## config.mk

```make
export PLATFORM = asap7
export DESIGN_NAME = shift_sequencer
export DESIGN_NICKNAME = d
export VERILOG_FILES = /design/src/rtl/shift_sequencer.sv
export SDC_FILE = /design/constraint.sdc
export NUM_CORES = 1
export LEC_CHECK = 0
export ABC_AREA = 1
export BUFFER_PORTS_ARGS = -buffer_cell BUFx2_ASAP7_75t_R
export CAP_MARGIN = 20
export CORE_MARGIN = 1.5
export CORE_UTILIZATION = 50
export CORNER = BC
export DETAILED_ROUTE_END_ITERATION = 10
export PLACE_DENSITY_LB_ADDON = 0.3
export REMOVE_ABC_BUFFERS = 1
export SLEW_MARGIN = 20
export SYNTH_ARGS = -nofsm -noshare
export SYNTH_HDL_FRONTEND = slang
export SYNTH_SLANG_ARGS = --single-unit
```

## constraint.sdc

```tcl
# times in ps, capacitances in fF
create_clock -name clk -period 250 [get_ports clk]
set_input_delay 50 -clock clk [delete_from_list [all_inputs] [get_ports clk]]
set_output_delay 50 -clock clk [all_outputs]
set_load 2 [all_outputs]
```

## src/rtl/shift_sequencer.sv

```systemverilog
// Multi-cycle shift/rotate controller: one bit position per clock, start/done handshake.
// The result is registered and only updates when an operation completes.
module shift_sequencer #(
    parameter int WIDTH   = 32,
    parameter int SHAMT_W = 5
) (
    input  logic               clk,
    input  logic               clr_n,
    input  logic               start,
    input  logic [2:0]         op,
    input  logic [WIDTH-1:0]   operand,
    input  logic [SHAMT_W-1:0] amount,
    output logic               busy,
    output logic               done,
    output logic               illegal,
    output logic [WIDTH-1:0]   result
);

    // state | meaning
    // IDLE  | waiting for start
    // SHIFT | moving acc one bit per clock, count > 0
    // DONE  | one-cycle completion, may re-accept start
    typedef enum logic [1:0] {
        IDLE  = 2'd0,
        SHIFT = 2'd1,
        DONE  = 2'd2
    } state_t;

    localparam logic [2:0] OP_SHR  = 3'b000;
    localparam logic [2:0] OP_SHRA = 3'b001;
    localparam logic [2:0] OP_SHL  = 3'b010;
    localparam logic [2:0] OP_ROR  = 3'b011;
    localparam logic [2:0] OP_ROL  = 3'b100;

    state_t             state, state_nxt;
    logic [WIDTH-1:0]   acc, acc_shift;
    logic [SHAMT_W-1:0] count;
    logic [2:0]         op_q;
    logic               accept, op_bad, short_req, last_shift;

    always_comb begin
        op_bad     = (op > OP_ROL);
        accept     = start && (state != SHIFT);
        short_req  = (amount == '0) || op_bad;
        last_shift = (state == SHIFT) && (count == SHAMT_W'(1));

        acc_shift = acc;
        case (op_q)
            OP_SHR:  acc_shift = {1'b0, acc[WIDTH-1:1]};
            OP_SHRA: acc_shift = {acc[WIDTH-1], acc[WIDTH-1:1]};
            OP_SHL:  acc_shift = {acc[WIDTH-2:0], 1'b0};
            OP_ROR:  acc_shift = {acc[0], acc[WIDTH-1:1]};
            OP_ROL:  acc_shift = {acc[WIDTH-2:0], acc[WIDTH-1]};
            default: acc_shift = acc;
        endcase

        state_nxt = state;
        case (state)
            IDLE, DONE: begin
                if (accept) state_nxt = short_req ? DONE : SHIFT;
                else        state_nxt = IDLE;
            end
            SHIFT: if (last_shift) state_nxt = DONE;
            default: state_nxt = IDLE;
        endcase
    end

    always_ff @(posedge clk or negedge clr_n) begin
        if (!clr_n) state <= IDLE;
        else        state <= state_nxt;
    end

    // busy drops on the final shift edge so a one-bit request never shows busy
    always_ff @(posedge clk or negedge clr_n) begin
        if (!clr_n) begin
            acc     <= '0;
            count   <= '0;
            op_q    <= '0;
            result  <= '0;
            busy    <= 1'b0;
            done    <= 1'b0;
            illegal <= 1'b0;
        end else begin
            if (accept) begin
                acc   <= operand;
                count <= amount;
                op_q  <= op;
            end else if (state == SHIFT) begin
                acc   <= acc_shift;
                count <= count - SHAMT_W'(1);
            end

            if (accept && short_req) result <= operand;
            else if (last_shift)     result <= acc_shift;

            busy    <= (state == SHIFT) && !last_shift;
            done    <= (state_nxt == DONE);
            illegal <= accept && op_bad;
        end
    end

endmodule
```

## asap7_excerpts/config.mk

```make
# Some lines of asap7/config.mk
# A value set with ?= is a default, which the design's own settings replace.
export DONT_USE_CELLS          = *x1p*_ASAP7* *xp*_ASAP7*
export DONT_USE_CELLS          += SDF* ICG*
export IO_PLACER_H             ?= M4
export IO_PLACER_V             ?= M5
export MIN_ROUTING_LAYER       ?= M2
export MIN_CLK_ROUTING_LAYER   ?= M4
export MAX_ROUTING_LAYER       ?= M7
```

## asap7_excerpts/tech.lef

```lef
# Some lines of asap7/lef/asap7_tech_1x_201209.lef
LAYER M1
  TYPE ROUTING ;
  DIRECTION VERTICAL ;
  PITCH 0.036 ;
  WIDTH 0.018 ;
END M1
LAYER M2
  TYPE ROUTING ;
  DIRECTION HORIZONTAL ;
  WIDTH 0.018 ;
  PITCH 0.045 0.036 ;
END M2
LAYER M3
  TYPE ROUTING ;
  DIRECTION VERTICAL ;
  PITCH 0.036 ;
  WIDTH 0.018 ;
END M3
LAYER M4
  TYPE ROUTING ;
  DIRECTION HORIZONTAL ;
  PITCH 0.048 ;
  WIDTH 0.024 ;
END M4
LAYER M5
  TYPE ROUTING ;
  DIRECTION VERTICAL ;
  PITCH 0.048 ;
  WIDTH 0.024 ;
END M5
LAYER M6
  TYPE ROUTING ;
  DIRECTION HORIZONTAL ;
  PITCH 0.064 ;
  WIDTH 0.032 ;
END M6
LAYER M7
  TYPE ROUTING ;
  DIRECTION VERTICAL ;
  PITCH 0.064 ;
  WIDTH 0.032 ;
  TYPE ROUTING ;
  DIRECTION VERTICAL ;
END M7
# Some lines of asap7/lef/asap7sc7p5t_28_R_1x_220121a.lef
SITE asap7sc7p5t
  CLASS CORE ;
  SIZE 0.054 BY 0.270 ;
END asap7sc7p5t
```

## asap7_excerpts/setRC.tcl

```tcl
# Some lines of asap7/setRC.tcl
# Resistance in kohm and capacitance in fF, per um of wire. Final timing uses extracted values instead.
set_layer_rc -layer M2 -resistance 4.62311E-02 -capacitance 1.84542E-01
set_layer_rc -layer M3 -resistance 3.63251E-02 -capacitance 1.53955E-01
set_layer_rc -layer M4 -resistance 2.03083E-02 -capacitance 1.89434E-01
set_layer_rc -layer M5 -resistance 1.93005E-02 -capacitance 1.71593E-01
set_layer_rc -layer M6 -resistance 1.18619E-02 -capacitance 1.76146E-01
set_layer_rc -layer M7 -resistance 1.25311E-02 -capacitance 1.47030E-01
set_wire_rc -signal -resistance 3.23151E-02 -capacitance 1.73323E-01
set_wire_rc -clock -resistance 5.13971E-02 -capacitance 1.44549E-01
```

## asap7_excerpts/cells.lib

```liberty
/* An excerpt, not the whole library; the values are those that the flow read. Cells: for some kinds
   of gate, the type with the most instances after synthesis (run 1). Some cells of the worst setup
   path after synthesis (run 1) are included. Some of that path's arcs have their delay table, in
   full. Units and nominal conditions, the same in each file, are given once. Other cells,
   attributes and tables are omitted. */
/* asap7/lib/NLDM/asap7sc7p5t_INVBUF_RVT_FF_nldm_220122.lib.gz */
library (asap7sc7p5t_INVBUF_RVT_FF_nldm_211120) {
  delay_model : table_lookup;
  capacitive_load_unit (1,ff);
  leakage_power_unit : "1pW";
  time_unit : "1ps";
  voltage_unit : "1V";
  nom_temperature : 0;
  nom_voltage : 0.77;
  operating_conditions (PVT_0P77V_0C) {
    process : 1;
    temperature : 0;
    voltage : 0.77;
  }
  lu_table_template (delay_template_7x7_x1) {
    variable_1 : input_net_transition;
    variable_2 : total_output_net_capacitance;
  }
  cell (BUFx3_ASAP7_75t_R) {
    area : 0.08748;
    pin (Y) {
      direction : output;
      function : "A";
      timing () {
        related_pin : "A";
        timing_sense : positive_unate;
        timing_type : combinational;
        cell_fall (delay_template_7x7_x1) {
          index_1 ("5, 10, 20, 40, 80, 160, 320");
          index_2 ("1.44, 2.88, 5.76, 11.52, 23.04, 46.08, 92.16");
          values ( \
            "12.1753, 13.7857, 16.5021, 21.2998, 30.376, 48.2728, 83.9723", \
            "13.7892, 15.4008, 18.1104, 22.91, 31.9999, 49.9048, 85.5989", \
            "16.8735, 18.4813, 21.196, 26.0084, 35.091, 52.977, 88.6855", \
            "21.4569, 23.1935, 26.0286, 30.9357, 40.0614, 57.9568, 93.6266", \
            "27.9178, 29.7985, 32.795, 37.8172, 47.0131, 64.9496, 100.498", \
            "36.7644, 38.8452, 42.1467, 47.4446, 56.6964, 74.5096, 110.114", \
            "49.6091, 51.953, 55.6697, 61.3955, 71.0156, 88.8578, 124.479" \
          );
        }
      }
    }
    pin (A) {
      direction : input;
      capacitance : 0.693513;
    }
  }
  cell (INVx1_ASAP7_75t_R) {
    area : 0.04374;
    leakage_power () {
      value : 32.6162;
    }
    pin (Y) {
      direction : output;
      function : "!A";
    }
    pin (A) {
      direction : input;
      capacitance : 0.683716;
    }
  }
}
/* asap7/lib/NLDM/asap7sc7p5t_OA_RVT_FF_nldm_211120.lib.gz */
library (asap7sc7p5t_OA_RVT_FF_nldm_211120) {
  cell (OAI21x1_ASAP7_75t_R) {
    area : 0.11664;
    leakage_power () {
      value : 91.5746;
    }
    pin (Y) {
      direction : output;
      function : "(!A1 * !A2) + (!B)";
    }
    pin (A1) {
      direction : input;
      capacitance : 1.23921;
    }
    pin (A2) {
      direction : input;
      capacitance : 1.07892;
    }
    pin (B) {
      direction : input;
      capacitance : 1.37889;
    }
  }
}
/* asap7/lib/NLDM/asap7sc7p5t_SIMPLE_RVT_FF_nldm_211120.lib.gz */
library (asap7sc7p5t_SIMPLE_RVT_FF_nldm_250407) {
  lu_table_template (delay_template_7x7) {
    variable_1 : input_net_transition;
    variable_2 : total_output_net_capacitance;
  }
  cell (NAND2x1_ASAP7_75t_R) {
    area : 0.08748;
    cell_leakage_power : 73.0228;
    leakage_power () {
      value : 73.0228;
    }
    pin (Y) {
      direction : output;
      function : "(!A) + (!B)";
    }
    pin (A) {
      direction : input;
      capacitance : 1.07898;
    }
    pin (B) {
      direction : input;
      capacitance : 1.08055;
    }
  }
  cell (NAND2x2_ASAP7_75t_R) {
    area : 0.1458;
    pin (Y) {
      direction : output;
      function : "(!A) + (!B)";
      timing () {
        related_pin : "B";
        timing_sense : negative_unate;
        timing_type : combinational;
        cell_fall (delay_template_7x7) {
          index_1 ("5, 10, 20, 40, 80, 160, 320");
          index_2 ("1.44, 2.88, 5.76, 11.52, 23.04, 46.08, 92.16");
          values ( \
            "5.19586, 6.74077, 9.7204, 15.5943, 27.2733, 50.5912, 97.2108", \
            "6.33679, 8.18775, 11.2237, 17.1119, 28.8092, 52.1383, 98.758", \
            "7.66387, 10.1078, 13.9841, 20.1783, 31.9038, 55.2383, 101.869", \
            "9.16517, 12.4305, 17.5801, 25.558, 38.0818, 61.4642, 108.167", \
            "10.6479, 14.888, 21.7986, 32.4248, 48.6971, 73.8867, 120.57", \
            "11.4928, 17.1735, 26.2761, 40.5253, 62.1803, 94.8745, 145.462", \
            "10.3385, 17.9382, 30.049, 48.7805, 77.8976, 121.511, 187.362" \
          );
        }
      }
    }
    pin (A) {
      direction : input;
      capacitance : 2.09909;
    }
    pin (B) {
      direction : input;
      capacitance : 2.22176;
    }
  }
  cell (NOR2x1_ASAP7_75t_R) {
    area : 0.08748;
    cell_leakage_power : 45.8729;
    leakage_power () {
      value : 45.8729;
    }
    pin (Y) {
      direction : output;
      function : "(!A * !B)";
    }
    pin (A) {
      direction : input;
      capacitance : 1.08944;
    }
    pin (B) {
      direction : input;
      capacitance : 1.10419;
    }
  }
}
/* asap7/lib/NLDM/asap7sc7p5t_SEQ_RVT_FF_nldm_220123.lib */
library (asap7sc7p5t_SEQ_RVT_FF_nldm_220123) {
  lu_table_template (delay_template_7x7) {
    variable_1 : input_net_transition;
    variable_2 : total_output_net_capacitance;
  }
  cell (DFFASRHQNx1_ASAP7_75t_R) {
    area : 0.37908;
    leakage_power () {
      value : 190.671;
    }
    pin (QN) {
      direction : output;
      function : "IQN";
      timing () {
        related_pin : "CLK";
        timing_sense : non_unate;
        timing_type : rising_edge;
        cell_fall (delay_template_7x7) {
          index_1 ("5, 10, 20, 40, 80, 160, 320");
          index_2 ("0.72, 1.44, 2.88, 5.76, 11.52, 23.04, 46.08");
          values ( \
            "36.5224, 40.4407, 46.7566, 56.3899, 71.9257, 99.6584, 153.253", \
            "38.0546, 41.9779, 48.2945, 57.9249, 73.4601, 101.169, 154.744", \
            "40.8568, 44.7739, 51.0991, 60.73, 76.2625, 103.966, 157.508", \
            "45.0069, 48.9207, 55.2367, 64.8754, 80.4174, 108.155, 161.747", \
            "50.5199, 54.4289, 60.7485, 70.3828, 85.9414, 113.695, 167.257", \
            "57.7569, 61.6462, 67.9493, 77.5765, 93.1119, 120.851, 174.49", \
            "66.8251, 70.6945, 76.9778, 86.5942, 102.135, 129.85, 183.41" \
          );
        }
      }
    }
    pin (CLK) {
      direction : input;
      capacitance : 0.503152;
    }
    pin (D) {
      direction : input;
      capacitance : 0.623429;
    }
    pin (RESETN) {
      direction : input;
      capacitance : 0.802909;
    }
    pin (SETN) {
      direction : input;
      capacitance : 1.16446;
    }
    ff (IQN,IQNN) {
      clear : "!SETN";
      clocked_on : "CLK";
      next_state : "!D";
      preset : "!RESETN";
    }
  }
}
```

Word-level counts from Yosys, hierarchy flattened
Index checks and enable logic that the tools add are counted.
{"block": "word_totals", "reg_bits": 77, "input_bits": 43, "out_inout_bits": 35, "elab_cells": 43}
{"block": "classes", "n_addsub": 1, "n_lt_le_gt_ge": 1, "n_eq_ne": 9, "mux": 11, "reduce_logical": 13}
{"op": "one-hot mux 32 bit (5 select lines)", "count": 1}
{"op": "2-to-1 mux 32 bit", "count": 4}
{"op": "2-to-1 mux 5 bit", "count": 2}
{"op": "== test 3 x 2 -> 1 bit, second input constant", "count": 2}
{"op": "2-to-1 mux 2 bit", "count": 3}
{"op": "== test 5 x 1 -> 1 bit, second input constant", "count": 1}
{"op": "logical AND 1 bit", "count": 5}
{"op": "logical NOT 5 bit", "count": 1}
{"op": "subtractor 5 x 1 -> 5 bit, second input constant", "count": 1}
{"op": "== test 2 bit, second input constant", "count": 2}
{"op": "one-hot mux 2 bit (2 select lines)", "count": 1}
{"op": "nonzero test 2 bit", "count": 2}
{"op": "== test 3 x 1 -> 1 bit, second input constant", "count": 1}
{"op": "== test 3 bit, second input constant", "count": 1}
{"op": "greater-than comparator 3 bit, second input constant", "count": 1}
{"op": "logical NOT 3 bit", "count": 1}
{"op": "== test 2 x 1 -> 1 bit, second input constant", "count": 1}
{"op": "logical NOT 2 bit", "count": 1}
{"op": "!= test 2 x 1 -> 1 bit, second input constant", "count": 1}
{"op": "OR reduction 2 bit", "count": 1}
{"op": "logical NOT 1 bit", "count": 1}
{"op": "logical OR 1 bit", "count": 1}

Longest topological paths before layout
Gate-level depths: netlist (run 1).
{"block": "depth", "ltp_word": 6, "mapped_depth": 9, "ltp_nobuf": 8}

Worst setup path after synthesis (run 1)
OpenSTA, ideal clock, no wires.
{"block": "synth_timing", "path_type": "register to register", "from": "reg state[0]", "to": "reg result[18]", "setup_ps": 14.9, "arrival_ps": 184.4, "required_ps": 235.1, "setup_slack_ps": 50.7, "stages_incl_launch_ff": 10, "n_path_buf": 2, "synth_period_minus_slack_ps": 199.3, "cell_sequence": "DFFASRHQNx1 INVx2 NAND2x2 NAND2x2 INVx1 BUFx3 BUFx3 NAND3x1 OAI21x1 NOR2x1"}
{"block": "synth_via", "elab_chain_cells": 4, "elab_cells_between_ends": 7, "cone_classes": "2 x eq/ne; 1 x mux; 4 x reduce/logical"}
{"item": "from (decl)", "line_no": "35", "rtl": "state_t state, state_nxt;"}
{"item": "from (signal assigned)", "line_no": "70", "rtl": "else state <= state_nxt;"}
{"item": "!= test 2 x 1 -> 1 bit", "line_no": "43", "rtl": "accept = start && (state != SHIFT);"}
{"item": "logical AND 1 bit", "line_no": "43"}
{"item": "logical AND 1 bit", "line_no": "93", "rtl": "if (accept && short_req) result <= operand;"}
{"item": "2-to-1 mux 32 bit / nonzero test 2 bit (equally long branches)"}
{"item": "to (signal assigned)", "line_no": "93"}
{"item": "to (signal assigned)", "line_no": "94", "rtl": "else if (last_shift) result <= acc_shift;"}
{"item": "to (decl)", "line_no": "16", "rtl": "output logic [WIDTH-1:0] result"}
Parallel ways exist; a longest one is shown, timed or not.
A chain may end at the register's enable or synchronous reset.

Worst setup path in the final report (run 1)
{"block": "layout_timing", "from": "reg op_q[0]", "to": "reg result[4]"}
{"block": "layout_via", "elab_chain_cells": 4, "elab_cells_between_ends": 8, "cone_classes": "4 x eq/ne; 3 x mux; 1 x reduce/logical"}
{"item": "from (decl)", "line_no": "38", "rtl": "logic [2:0] op_q;"}
{"item": "from (signal assigned)", "line_no": "87", "rtl": "op_q <= op;"}
{"item": "== test 3 bit, or another cell as far along", "line_no": "48", "rtl": "case (op_q)"}
{"item": "one-hot mux 32 bit (5 select lines) *", "line_no": "48"}
{"item": "2-to-1 mux 32 bit *", "line_no": "94"}
{"item": "2-to-1 mux 32 bit *", "line_no": "93"}
Every way passes the cells marked *; elsewhere a longest branch is shown, timed or not. The select of a mux whose other input is x is not followed.

Use of the excerpt's cells after synthesis (run 1)
{"lib_cell": "NAND2x1", "count": 97, "area_um2": 8.486}
{"lib_cell": "INVx1", "count": 82, "area_um2": 3.587}
{"lib_cell": "DFFASRHQNx1", "count": 76, "area_um2": 28.810}
{"lib_cell": "OAI21x1", "count": 58, "area_um2": 6.765}
{"lib_cell": "NOR2x1", "count": 58, "area_um2": 5.074}
{"lib_cell": "BUFx3", "count": 7, "area_um2": 0.612}
{"lib_cell": "NAND2x2", "count": 2, "area_um2": 0.292}
{"lib_cell": "other types (18)", "count": 214, "area_um2": 23.051}
{"lib_cell": "all cells", "count": 594, "area_um2": 76.676}

Cell delays on the worst setup path before layout (run 1)
OpenSTA, ideal clock, no wires.
{"block": "synth_path_start", "path_type": "register to register", "launch_clk_at_ps": 0.0}
{"lib_cell": "DFFASRHQNx1", "pins": "CLK to QN", "edge_in_out": "rise to fall", "input_transition_ps": 0.0, "fanout": 3, "load_fF": 2.51, "cell_delay_ps": 43.6, "out_arrival_ps": 43.6}
{"lib_cell": "INVx2", "pins": "A to Y", "edge_in_out": "fall to rise", "input_transition_ps": 24.8, "fanout": 2, "load_fF": 2.84, "cell_delay_ps": 12.1, "out_arrival_ps": 55.7}
{"lib_cell": "NAND2x2", "pins": "B to Y", "edge_in_out": "rise to fall", "input_transition_ps": 14.5, "fanout": 9, "load_fF": 10.69, "cell_delay_ps": 17.6, "out_arrival_ps": 73.3}
{"lib_cell": "NAND2x2", "pins": "B to Y", "edge_in_out": "fall to rise", "input_transition_ps": 29.4, "fanout": 3, "load_fF": 2.34, "cell_delay_ps": 13.7, "out_arrival_ps": 87.0}
{"lib_cell": "INVx1", "pins": "A to Y", "edge_in_out": "rise to fall", "input_transition_ps": 15.4, "fanout": 3, "load_fF": 2.36, "cell_delay_ps": 11.6, "out_arrival_ps": 98.6}
{"lib_cell": "BUFx3", "pins": "A to Y", "edge_in_out": "fall to fall", "input_transition_ps": 15.0, "fanout": 10, "load_fF": 9.91, "cell_delay_ps": 23.1, "out_arrival_ps": 121.7}
{"lib_cell": "BUFx3", "pins": "A to Y", "edge_in_out": "fall to fall", "input_transition_ps": 19.5, "fanout": 10, "load_fF": 11.54, "cell_delay_ps": 25.9, "out_arrival_ps": 147.6}
{"lib_cell": "NAND3x1", "pins": "C to Y", "edge_in_out": "fall to rise", "input_transition_ps": 22.1, "fanout": 1, "load_fF": 1.38, "cell_delay_ps": 18.4, "out_arrival_ps": 166.0}
{"lib_cell": "OAI21x1", "pins": "B to Y", "edge_in_out": "rise to fall", "input_transition_ps": 20.7, "fanout": 1, "load_fF": 1.10, "cell_delay_ps": 10.9, "out_arrival_ps": 176.9}
{"lib_cell": "NOR2x1", "pins": "B to Y", "edge_in_out": "fall to rise", "input_transition_ps": 13.0, "fanout": 1, "load_fF": 0.62, "cell_delay_ps": 7.6, "out_arrival_ps": 184.4}
{"block": "synth_path_end", "arrival_ps": 184.4, "required_ps": 235.1, "setup_slack_ps": 50.7}

==> results.ini, run 1 <==
[layout]
drive_above_1_share_pct = 21.41
synthToLayoutAreaGrowth_pct = 16.94
diodes = 0
fin_util_pct = 59.68
design_area_um2 = 89.67
finalNetCount = 790
finalNonFillerCells = 842
nFillCells = 824

[place]
placed_cells = 826
dp_hpwl_um = 1234
io_buffers = 77
place_ws_ps = 49.74
place_area_um2 = 88.08
routabilityCongestion = 0.5360

[setup_path]
cp.arrival_ps = 243
slowest_stage = DFFASRHQNx1
crit_required_ps = 285
critical-path-top-delay-family = flip-flops
critical_path.cell_chain = INVx1 > OAI21x1 > BUFx6f > OA21x2 > AOI21x1 > NAND2x1 > NAND2x1
worstPathMaxFanout = 36
crit_path_frequent_cell = NAND2x1
path_class = reg -> reg
path_buf_inv = 2
end_kind = flip-flop
setup.worst_path.start_class = flip-flop
cpPeakStageDelay_ps = 55

[synth]
synthCells = 594
synth_area_um2 = 76.68
synth.largest_area_cell = DFFASRHQNx1
yosys_most_used_dff = DFFASRHQNx1
ys_top_cells_by_area = DFFASRHQNx1 (38%), NAND2x1 (11%), OAI21x1 (8.8%)
synth_seq_cells = 76
synth_cell_types = 25
yosysSeqAreaShare_pct = 37.57
syn_avg_cell_area_um2 = 0.1291
synth_most_common_cell = NAND2x1
async_flop_share_pct = 100.0
synth_top_area_share_pct = 37.57
yosysWarnings = 1
synth_common_cells = NAND2x1 (97), INVx1 (82), DFFASRHQNx1 (76)

[timing]
fmax_mhz = 4791
setup_viol = 0
setup_ws_ps = 41.29
worst_slew_pin_slew_ps = 104.0
hold_slack_ps = 14.44
finClkSkew_ps = 3.376
fin_crit_ps = 208.7
slew_headroom_pct = 67.52
fin_crit_sh_pct = 83.48
drv_slew = 0
rsz0062_at_grt = false
fin_setup_tns_ps = 0
finalHoldViolCount = 0

[clock_tree]
htree_levels = 3
clk_pin_slew_ps = 18
postCtsSetupRepairBufs = 0
clkSinkCount = 76
cts_buffers = 9
cts-hold-fix-buffers = 0
cts_max_path_buffers = 2
insertion_delay_ps = 48
cts_resized = 0
clock-root-buffer = BUFx4
cts_tree = built

[power]
leakagePower_nw = 42.51
peakVddDrop_mv = 9.448
powerDensity_nw_per_um2 = 37660
p_total_mw = 3.377

[detailed_routing]
routed.top_layer = M5
wl_m4_um = 213
wl_m2_um = 613
via_per_inst = 6.828
wl_per_cell_um = 2.023
routed-wl-m3_um = 828
vias = 5749
detail-route-antenna-nets = 0
routed_wl_um = 1703
first_pass_iters = 3
drc = 0
drt_iter0_markers = 118

[floorplanning]
start_util_pct = 51.03
core_um2 = 150.2
die_w_um = 15.38
boundaryPins = 78
rows = 45
die_h_um = 15.38
die-area_um2 = 236.6

[min_path]
hold_class = in -> reg

[job]
drv_cap = 0

[global_route]
grt_usage_pct = 9.155
grt_pass1_vias = 5517
grt_pass1_wl_um = 2728
grt_overflow = 0
grt_max_degree = 37

[outcome]
status = finished, final reports clean

## cell usage in the layout, fill, tap and decap left out, types with 7 or more instances in the layout
cell / Yosys / final
TIEHIx1: 1 / 76
AO22x1: 8 / 8
BUFx4: 0 / 9
OA21x2: 11 / 11
AND3x1: 14 / 14
BUFx3: 7 / 19
NOR3x1: 7 / 7
BUFx2: 28 / 82
OAI21x1: 58 / 58
INVx1: 82 / 82
NAND3x1: 10 / 10
NAND2x1: 97 / 97
AND2x2: 24 / 24
AOI21x1: 52 / 52
NOR2x1: 58 / 58
AO21x1: 30 / 30
DFFASRHQNx1: 76 / 76
AOI22x1: 13 / 13
## worst register-to-register path, stage by stage, from the launching register on
cell	delay, ps
DFFASRHQNx1	55
INVx1	17
OAI21x1	10
BUFx6f	20
OA21x2	62
AOI21x1	12
NAND2x1	9
NAND2x1	11
## report_power, final
group          total (mW)  leakage, nW  internal, mW  switching [mW]
clock               0.300         1.18         0.140           0.160
sequential          0.988         8.72         0.782           0.205
combinational        2.09         32.6         0.815            1.27
## metal layers
layer	GRT usage, %	vias up
M1	-	2143
M2	21.37	3157
M3	18.07	397
M4	2.952	52
M5	2.200	0
M6	0	0
M7	0	-
## sequential cells by signal (all words and copies together) (netlist names)
signal / count
acc: 32
result: 32
count: 5
op_q: 3
busy: 1
done: 1
illegal: 1
state: 1
## final timing paths
kind,from,to,slack [ps],cells after the start
setup / recovery,op_q[0],result[4],41,7
hold / removal,operand[23],acc[23],14,3
max in group asynchronous,clr_n,acc[7],173,2
hold reg to reg,result[8],result[8],39,1
min in group asynchronous,clr_n,result[23],15,1
setup reg to reg,op_q[0],result[4],41,7
## layout make-up
cell class | count | area, µm² | area share, %
clock inverters | 1 | 0.07290 | 0.08130
inverters | 83 | 3.645 | 4.065
well taps | 90 | 2.624 | 2.927
repair buffers | 102 | 8.150 | 9.089
tie cells | 76 | 3.324 | 3.707
flip-flops and latches | 76 | 28.81 | 32.13
multi-input cells | 399 | 41.52 | 46.31
clock buffers | 15 | 1.516 | 1.691
## cells by family after synthesis
group	after synthesis	share of synthesized area, %
other cells	1	0.05705
simple gates	217	26.79
buf+inv	118	8.214
flops	76	37.57
compound gates	182	27.36
No activity file was read; power rests on OpenSTA's default activity.
==> run 2, diff against run 1 <==
--- a/config.mk
+++ b/config.mk
@@ -5,7 +5,7 @@
 export SDC_FILE = /design/constraint.sdc
 export NUM_CORES = 1
 export LEC_CHECK = 0
-export ABC_AREA = 1
+export ABC_AREA = 0
 export BUFFER_PORTS_ARGS = -buffer_cell BUFx2_ASAP7_75t_R
 export CAP_MARGIN = 20
 export CORE_MARGIN = 1.5
==> constraint.sdc (replaced) <==
# times in ps, capacitances in fF
create_clock -name clk -period 165 [get_ports clk]
set_input_delay 33 -clock clk [delete_from_list [all_inputs] [get_ports clk]]
set_output_delay 33 -clock clk [all_outputs]
set_load 2 [all_outputs]
==> run 2 against run 1 <==
The flow now finishes with violations (negative setup slack). Count of clock-buffer cells in the layout fell by 4. Wire length up 2.5%. Clock skew decreased by 0.12 ps. Setup slack worse by 66 ps. Cell area up 2.0%. Sequential cell count did not move. Via count grew 3.4%.
==> results.ini, run 2 <==
[outcome]
status = finished, violations left
violations = negative setup slack

[layout]
finalNonFillerCells = 823  ; -2.3%
finalNetCount = 773  ; -2.2%
reg_top3 = acc (32), result (32), count (5)
synthToLayoutAreaGrowth_pct = 26.03
diodes = 0  ; unchanged
final_cell_mix = BUFx2 (84), DFFASRHQNx1 (76), TIEHIx1 (76)
drive_above_1_share_pct = 42.45  ; +21 points
mostFrequentLayoutCell = BUFx2

[floorplanning]
die-area_um2 = 226.5  ; -4.3%
start_util_pct = 50.97  ; -0.060 points
boundaryPins = 78  ; unchanged
core_um2 = 142.4  ; -5.2%
die_h_um = 15.05  ; -2.2%
die_w_um = 15.05  ; -2.2%
rows = 44  ; -2.2%

[synth]
synth_area_um2 = 72.59  ; -5.3%
yosysWarnings = 1  ; unchanged
synth_cell_types = 37  ; +48%
synth_seq_cells = 76  ; unchanged
ys_top_cells_by_area = DFFASRHQNx1 (40%), OA211x2 (5.6%), AND3x1 (5.2%)
synth.largest_area_cell = DFFASRHQNx1
yosys_most_used_dff = DFFASRHQNx1
async_flop_share_pct = 100.0  ; unchanged
synth_most_common_cell = DFFASRHQNx1
syn_avg_cell_area_um2 = 0.1377  ; +6.7%
yosysSeqAreaShare_pct = 39.69  ; +2.1 points
synthCells = 527  ; -11%
synth_top_area_share_pct = 39.69  ; +2.1 points
synth_common_cells = DFFASRHQNx1 (76), INVx1 (59), AND3x1 (43)

[detailed_routing]
first_pass_iters = 4  ; +1
routed_wl_um = 1746  ; +2.5%
via_per_inst = 7.226  ; +5.8%
drc = 0  ; unchanged
wl_per_cell_um = 2.122  ; +4.9%
vias = 5947  ; +3.4%
drt_iter0_markers = 216  ; +83%
detail-route-antenna-nets = 0  ; unchanged

[setup_path]
path_buf_inv = 2  ; unchanged
cpPeakStageDelay_ps = 56  ; about the same
setup.worst_path.start_class = flip-flop
worstPathMaxFanout = 4  ; -89%
end_kind = flip-flop
slowest_stage = DFFASRHQNx1
crit_required_ps = 200  ; -85 ps
path_class = reg -> reg
critical-path-top-delay-family = compound AO/OA/AOI/OAI gates
cp.arrival_ps = 224  ; -19 ps
critical_path.cell_chain = BUFx3 > AO21x2 > BUFx6f > OA22x2 > OA211x2 > NOR2x1

[global_route]
grt_max_degree = 46  ; +24%
grt_pass1_wl_um = 2801  ; +2.7%
grt_pass1_vias = 5582  ; +1.2%
grt_usage_pct = 9.388  ; +0.23 points
grt_busiest_layer = M2
m2_usage_pct = 21.53  ; +0.16 points
gr-usage-m3_pct = 18.86  ; +0.78 points
m4_usage_pct = 2.564  ; -0.39 points
grt_overflow = 0  ; unchanged

[clock_tree]
cts_buffers = 9  ; unchanged
htree_levels = 3  ; unchanged
clkSinkCount = 76  ; unchanged
cts_max_path_buffers = 2  ; unchanged
clock-root-buffer = BUFx4
cts_tree = built
clk_pin_slew_ps = 19  ; about the same
insertion_delay_ps = 49  ; about the same

[timing]
fin_crit_ps = 189.4  ; -19.27 ps
drv_slew = 0  ; unchanged
setup_viol = 64  ; +64
worst_slew_pin_slew_ps = 101.2  ; -2.752 ps
fin_crit_sh_pct = 114.8  ; +31 points
fin_setup_tns_ps = -988.8  ; -988.8 ps
fmax_mhz = 5279  ; +10%
rsz0062_at_grt = true
slew_headroom_pct = 68.38  ; +0.86 points
finClkSkew_ps = 3.260  ; -0.1165 ps
finalHoldViolCount = 0  ; unchanged
setup_ws_ps = -24.44  ; -65.73 ps

[power]
intPower_mw = 3.307  ; +90%
p_comb_share_pct = 64.3  ; +2.4 points
leakagePower_nw = 46.66  ; +9.8%
seqPwrFrac_pct = 27.5  ; -1.7 points
p_sw_share_pct = 40.89  ; -7.7 points
peakVddDrop_mv = 13.15  ; +39%
clkPwrFrac_pct = 8.3  ; -0.6 points
powerDensity_nw_per_um2 = 61150  ; +62%
p_sw_mw = 2.288  ; +40%
p_total_mw = 5.594  ; +66%

[job]
drv_cap = 0  ; unchanged

[place]
dp_hpwl_um = 1264  ; +2.5%
routabilityCongestion = 0.6052  ; +13%
io_buffers = 77  ; unchanged
placed_cells = 793  ; -4.0%

[min_path]
hold_class = in -> async

[run 2: cell types whose count changed after synthesis, sizes merged, moves of 17 or more]
cell	previous run	this run
AND3	14	43
AO221	2	21
AOI21	52	27
INV	83	60
NAND2	99	39
NOR2	58	12
OA211	0	35
OA22	0	17
OAI21	58	19
[run 2: kinds of logic (layout without fill, tap and decap cells)]
logic type / after synthesis / count (layout) / share of synthesized area (%)
XOR/XNOR: 2 / 2 / 0.4419
AO/OA/AOI/OAI: 204 / 204 / 33.88
other: 1 / 76 / 0.06025
AND/OR/NAND/NOR: 139 / 139 / 17.19
flip-flops: 76 / 76 / 39.69
buffers and inverters: 105 / 238 / 8.737
[run 2: worst paths after layout]
check / startpoint / end / slack, ps / cells after the start
min in group clk: operand[5] / result[5] / 6 / 3
hold reg to reg: result[18] / result[18] / 42 / 1
setup reg to reg: op_q[2] / acc[13] / -24 / 6
max in group asynchronous: clr_n / result[28] / 122 / 3
hold / removal: clr_n / count[4] / 6 / 3
setup / recovery: op_q[2] / acc[13] / -24 / 6
[run 2: routing by layer]
metal  vias up  wire length (µm)
M5           0                55
M2        3229               649
M7           -                 0
M1        2222                 -
M6           0                 0
M4          63               176
M3         433               863
[run 2: per-stage QoR]
step / setup WS (ps) / hold WS [ps] / area, µm² / util [%]
final: -24.44 / 5.806 / 91.49 / 64.24
after global placement: -20.51 / 41.30 / 87.84 / 61.68
after floorplan: -178.1 / 16.10 / 72.17 / -
after detailed placement: -23.44 / 40.06 / 87.84 / 61.68
after global routing: -27.95 / 4.219 / 91.49 / 64.24
after CTS: -21.16 / 0.4020 / 91.17 / 64.02
[run 2: repair_timing]
item                       CTS  global route
setup endpoints to repair   65            65
setup buffers                5             0
hold endpoints to repair    17             2
hold buffers                 5             2
resized for setup           23             4
pin swaps                   39            13
cloned                       2             0
[run 2: layout make-up]
type	instances	area [µm²]
multi-input cells	345	37.92
repair buffers	162	14.57
tie cells	76	3.324
well taps	88	2.566
inverters	60	2.654
clock inverters	5	0.4228
flip-flops and latches	76	28.81
clock buffers	11	1.225
fillers	758	50.93
[run 2: power groups by stage]
stage	Clock (mW)	Sequential [mW]	Combinational, mW
after floorplan	0	1.59	2.42
after global placement	0	1.54	3.40
after detailed placement	0	1.54	3.44
after CTS	0.466	1.53	3.57
after global routing	0.489	1.56	3.74
final	0.463	1.54	3.59
[run 2: worst register-to-register path, stage by stage, from the launching register on]
cell,delay (ps)
DFFASRHQNx1,56
BUFx3,24
AO21x2,24
BUFx6f,16
OA22x2,21
OA211x2,27
NOR2x1,9
==> run 3, diff against run 2 <==
--- a/config.mk
+++ b/config.mk
@@ -5,7 +5,6 @@
 export SDC_FILE = /design/constraint.sdc
 export NUM_CORES = 1
 export LEC_CHECK = 0
-export ABC_AREA = 0
 export BUFFER_PORTS_ARGS = -buffer_cell BUFx2_ASAP7_75t_R
 export CAP_MARGIN = 20
 export CORE_MARGIN = 1.5
==> constraint.sdc (replaced) <==
# times in ps, capacitances in fF
create_clock -name clk -period 165 [get_ports clk]
set_input_delay 8.25 -clock clk [delete_from_list [all_inputs] [get_ports clk]]
set_output_delay 8.25 -clock clk [all_outputs]
set_load 2 [all_outputs]
==> run 3 against run 2 <==
The flow still finishes with violations (negative setup slack). Utilization up 4.5 points. Fmax up 0.43%. Register-to-register slack about the same. Critical path depth unchanged. Clock power about the same. Non-clock buffer count up 84. Count of clock-buffer cells in the layout up 3. Cell area up 7.0%. Largest cell class unchanged. Largest power group unchanged.
==> results.ini, run 3 (synthesis results as in run 2) <==
[power]
powerDensity_nw_per_um2 = 58790  ; -3.8%
leakagePower_nw = 50.71  ; +8.7%
peakVddDrop_mv = 15.22  ; +16%
intPower_mw = 3.451  ; +4.4%
p_sw_share_pct = 40.04  ; -0.85 points
p_comb_share_pct = 65.3  ; +1.0 points
p_sw_mw = 2.304  ; +0.73%
seqPwrFrac_pct = 26.8  ; -0.7 points
clkPwrFrac_pct = 8.0  ; -0.3 points

[setup_path]
path_class = reg -> reg
setup.worst_path.start_class = flip-flop
cpPeakStageDelay_ps = 58  ; +2 ps
end_kind = flip-flop
cp.arrival_ps = 223  ; about the same
crit_required_ps = 199  ; about the same
critical_path.cell_chain = BUFx3 > AO21x2 > BUFx3 > OA22x2 > OAI21x1 > AO221x2
slowest_stage = DFFASRHQNx1
crit_path_frequent_cell = BUFx3
worstPathMaxFanout = 7  ; +3

[timing]
drv_slew = 0  ; unchanged
fin_crit_sh_pct = 114.3  ; -0.49 points
finalHoldViolCount = 0  ; unchanged
fin_crit_ps = 188.6  ; -0.8131 ps
hold_slack_ps = 1.626  ; -4.180 ps
setup_ws_ps = -23.63  ; +0.8131 ps
slew_headroom_pct = 77.59  ; +9.2 points
rsz0062_at_grt = true
fmax_mhz = 5302  ; +0.43%
finClkSkew_ps = 3.075  ; -0.1851 ps
worst_slew_pin_slew_ps = 71.72  ; -29.47 ps
setup_viol = 64  ; unchanged

[layout]
synthToLayoutAreaGrowth_pct = 34.85
final-seq-area_um2 = 28.81  ; unchanged
reg_top3 = acc (32), result (32), count (5)
mostFrequentLayoutCell = BUFx2
finalNetCount = 857  ; +11%
drive_above_1_share_pct = 48.41  ; +6.0 points
final_cell_mix = BUFx2 (167), DFFASRHQNx1 (76), TIEHIx1 (76)
multi_input_area_um2 = 37.95  ; about the same
fin_util_pct = 68.73  ; +4.5 points
nFillCells = 754  ; -0.53%
finalNonFillerCells = 906  ; +10%
diodes = 0  ; unchanged

[floorplanning]
rows = 44  ; unchanged
core_um2 = 142.4  ; unchanged
die_w_um = 15.05  ; unchanged
die_h_um = 15.05  ; unchanged
start_util_pct = 50.97  ; unchanged
boundaryPins = 78  ; unchanged
die-area_um2 = 226.5  ; unchanged

[detailed_routing]
drt_iter0_markers = 214  ; -0.93%
detail-route-antenna-nets = 0  ; unchanged
drc = 0  ; unchanged
routed.top_layer = M5
routed_wl_um = 1857  ; +6.4%
wl_per_cell_um = 2.050  ; -3.4%
routed-wl-m3_um = 947  ; +9.7%
wl_m2_um = 639  ; -1.5%
via_per_inst = 7.140  ; -1.2%
first_pass_iters = 4  ; unchanged
vias = 6469  ; +8.8%
wl_m4_um = 226  ; +28%

[clock_tree]
cts_max_path_buffers = 2  ; unchanged
clock-root-buffer = BUFx4
cts_tree = built
cts_buffers = 9  ; unchanged
clk_pin_slew_ps = 17  ; about the same
clkSinkCount = 76  ; unchanged
insertion_delay_ps = 48  ; about the same
htree_levels = 3  ; unchanged

[place]
place_ws_ps = -22.61  ; +0.8325 ps
placed_cells = 790  ; -0.38%
routabilityCongestion = 0.5819  ; -3.8%
io_buffers = 77  ; unchanged
dp_hpwl_um = 1287  ; +1.8%

[outcome]
status = finished, violations left
violations = negative setup slack

[job]
drv_cap = 0  ; unchanged

[global_route]
grt_usage_pct = 9.829  ; +0.44 points
grt_overflow = 0  ; unchanged
grt_max_degree = 30  ; -35%
grt_pass1_vias = 6128  ; +9.8%
grt_pass1_wl_um = 2949  ; +5.3%

[min_path]
hold_class = in -> reg

## run 3: changes by cell type in the layout (fill, tap and decap cells not counted), sizes merged
cell,delta
BUF,+87
INV,-4
## run 3: layer usage
metal / vias up / GRT usage (%)
M4: 53 / 2.547
M7: - / 0
M5: 0 / 2.155
M6: 0 / 0
M3: 503 / 20.80
M2: 3524 / 22.02
M1: 2389 / -
## run 3: stage by stage
stage	TNS (ps)	power, mW	area [µm²]
floorplan	-7628	4.015	72.17
global placement	-722.8	4.948	87.41
detailed placement	-817.3	4.993	87.41
CTS	-777.8	5.574	95.98
global route	-1105	5.944	97.89
finish	-960.4	5.755	97.89
## run 3: final cells by class
cell class,instances,share of cell area [%]
Timing Repair Buffer,246,21.40
Clock buffer,14,1.579
Multi-Input combinational cell,345,38.77
Tap cell,88,2.621
Sequential cell,76,29.43
Inverter,60,2.726
Tie cell,76,3.396
Clock inverter,1,0.07447
## run 3: path summary, 6_finish.rpt
check	startpoint	end	slack [ps]	cells after the start
setup / recovery	op_q[1]	result[27]	-24	6
hold / removal	operand[6]	result[6]	2	4
setup reg to reg	op_q[1]	result[27]	-24	6
hold reg to reg	result[10]	result[10]	41	1
max in group asynchronous	clr_n	acc[0]	120	5
min in group asynchronous	clr_n	illegal	11	5
## run 3: critical path: cells and delay by family, from the launching register on
kind                   cells  cell delay, ps
AO/OA/AOI/OAI              4              75
flip-flops                 1              58
buffers and inverters      2              42
## run 3: repair_timing
item | CTS | global route
hold buffers | 83 | 3
setup buffers | 6 | 4
endpoints found under the hold margin | 91 | 3
gates cloned | 0 | 5
pin swaps | 18 | 22
resized for setup | 11 | 25
endpoints found under the setup margin | 64 | 66
## run 3: power by group through the flow
stage               registers [mW]  clock network, mW  logic [mW]
global placement              1.54                  0        3.41
detailed placement            1.55                  0        3.44
global route                  1.56              0.485        3.90
CTS                           1.53              0.466        3.58
floorplan                     1.59                  0        2.42
finish                        1.54              0.460        3.76
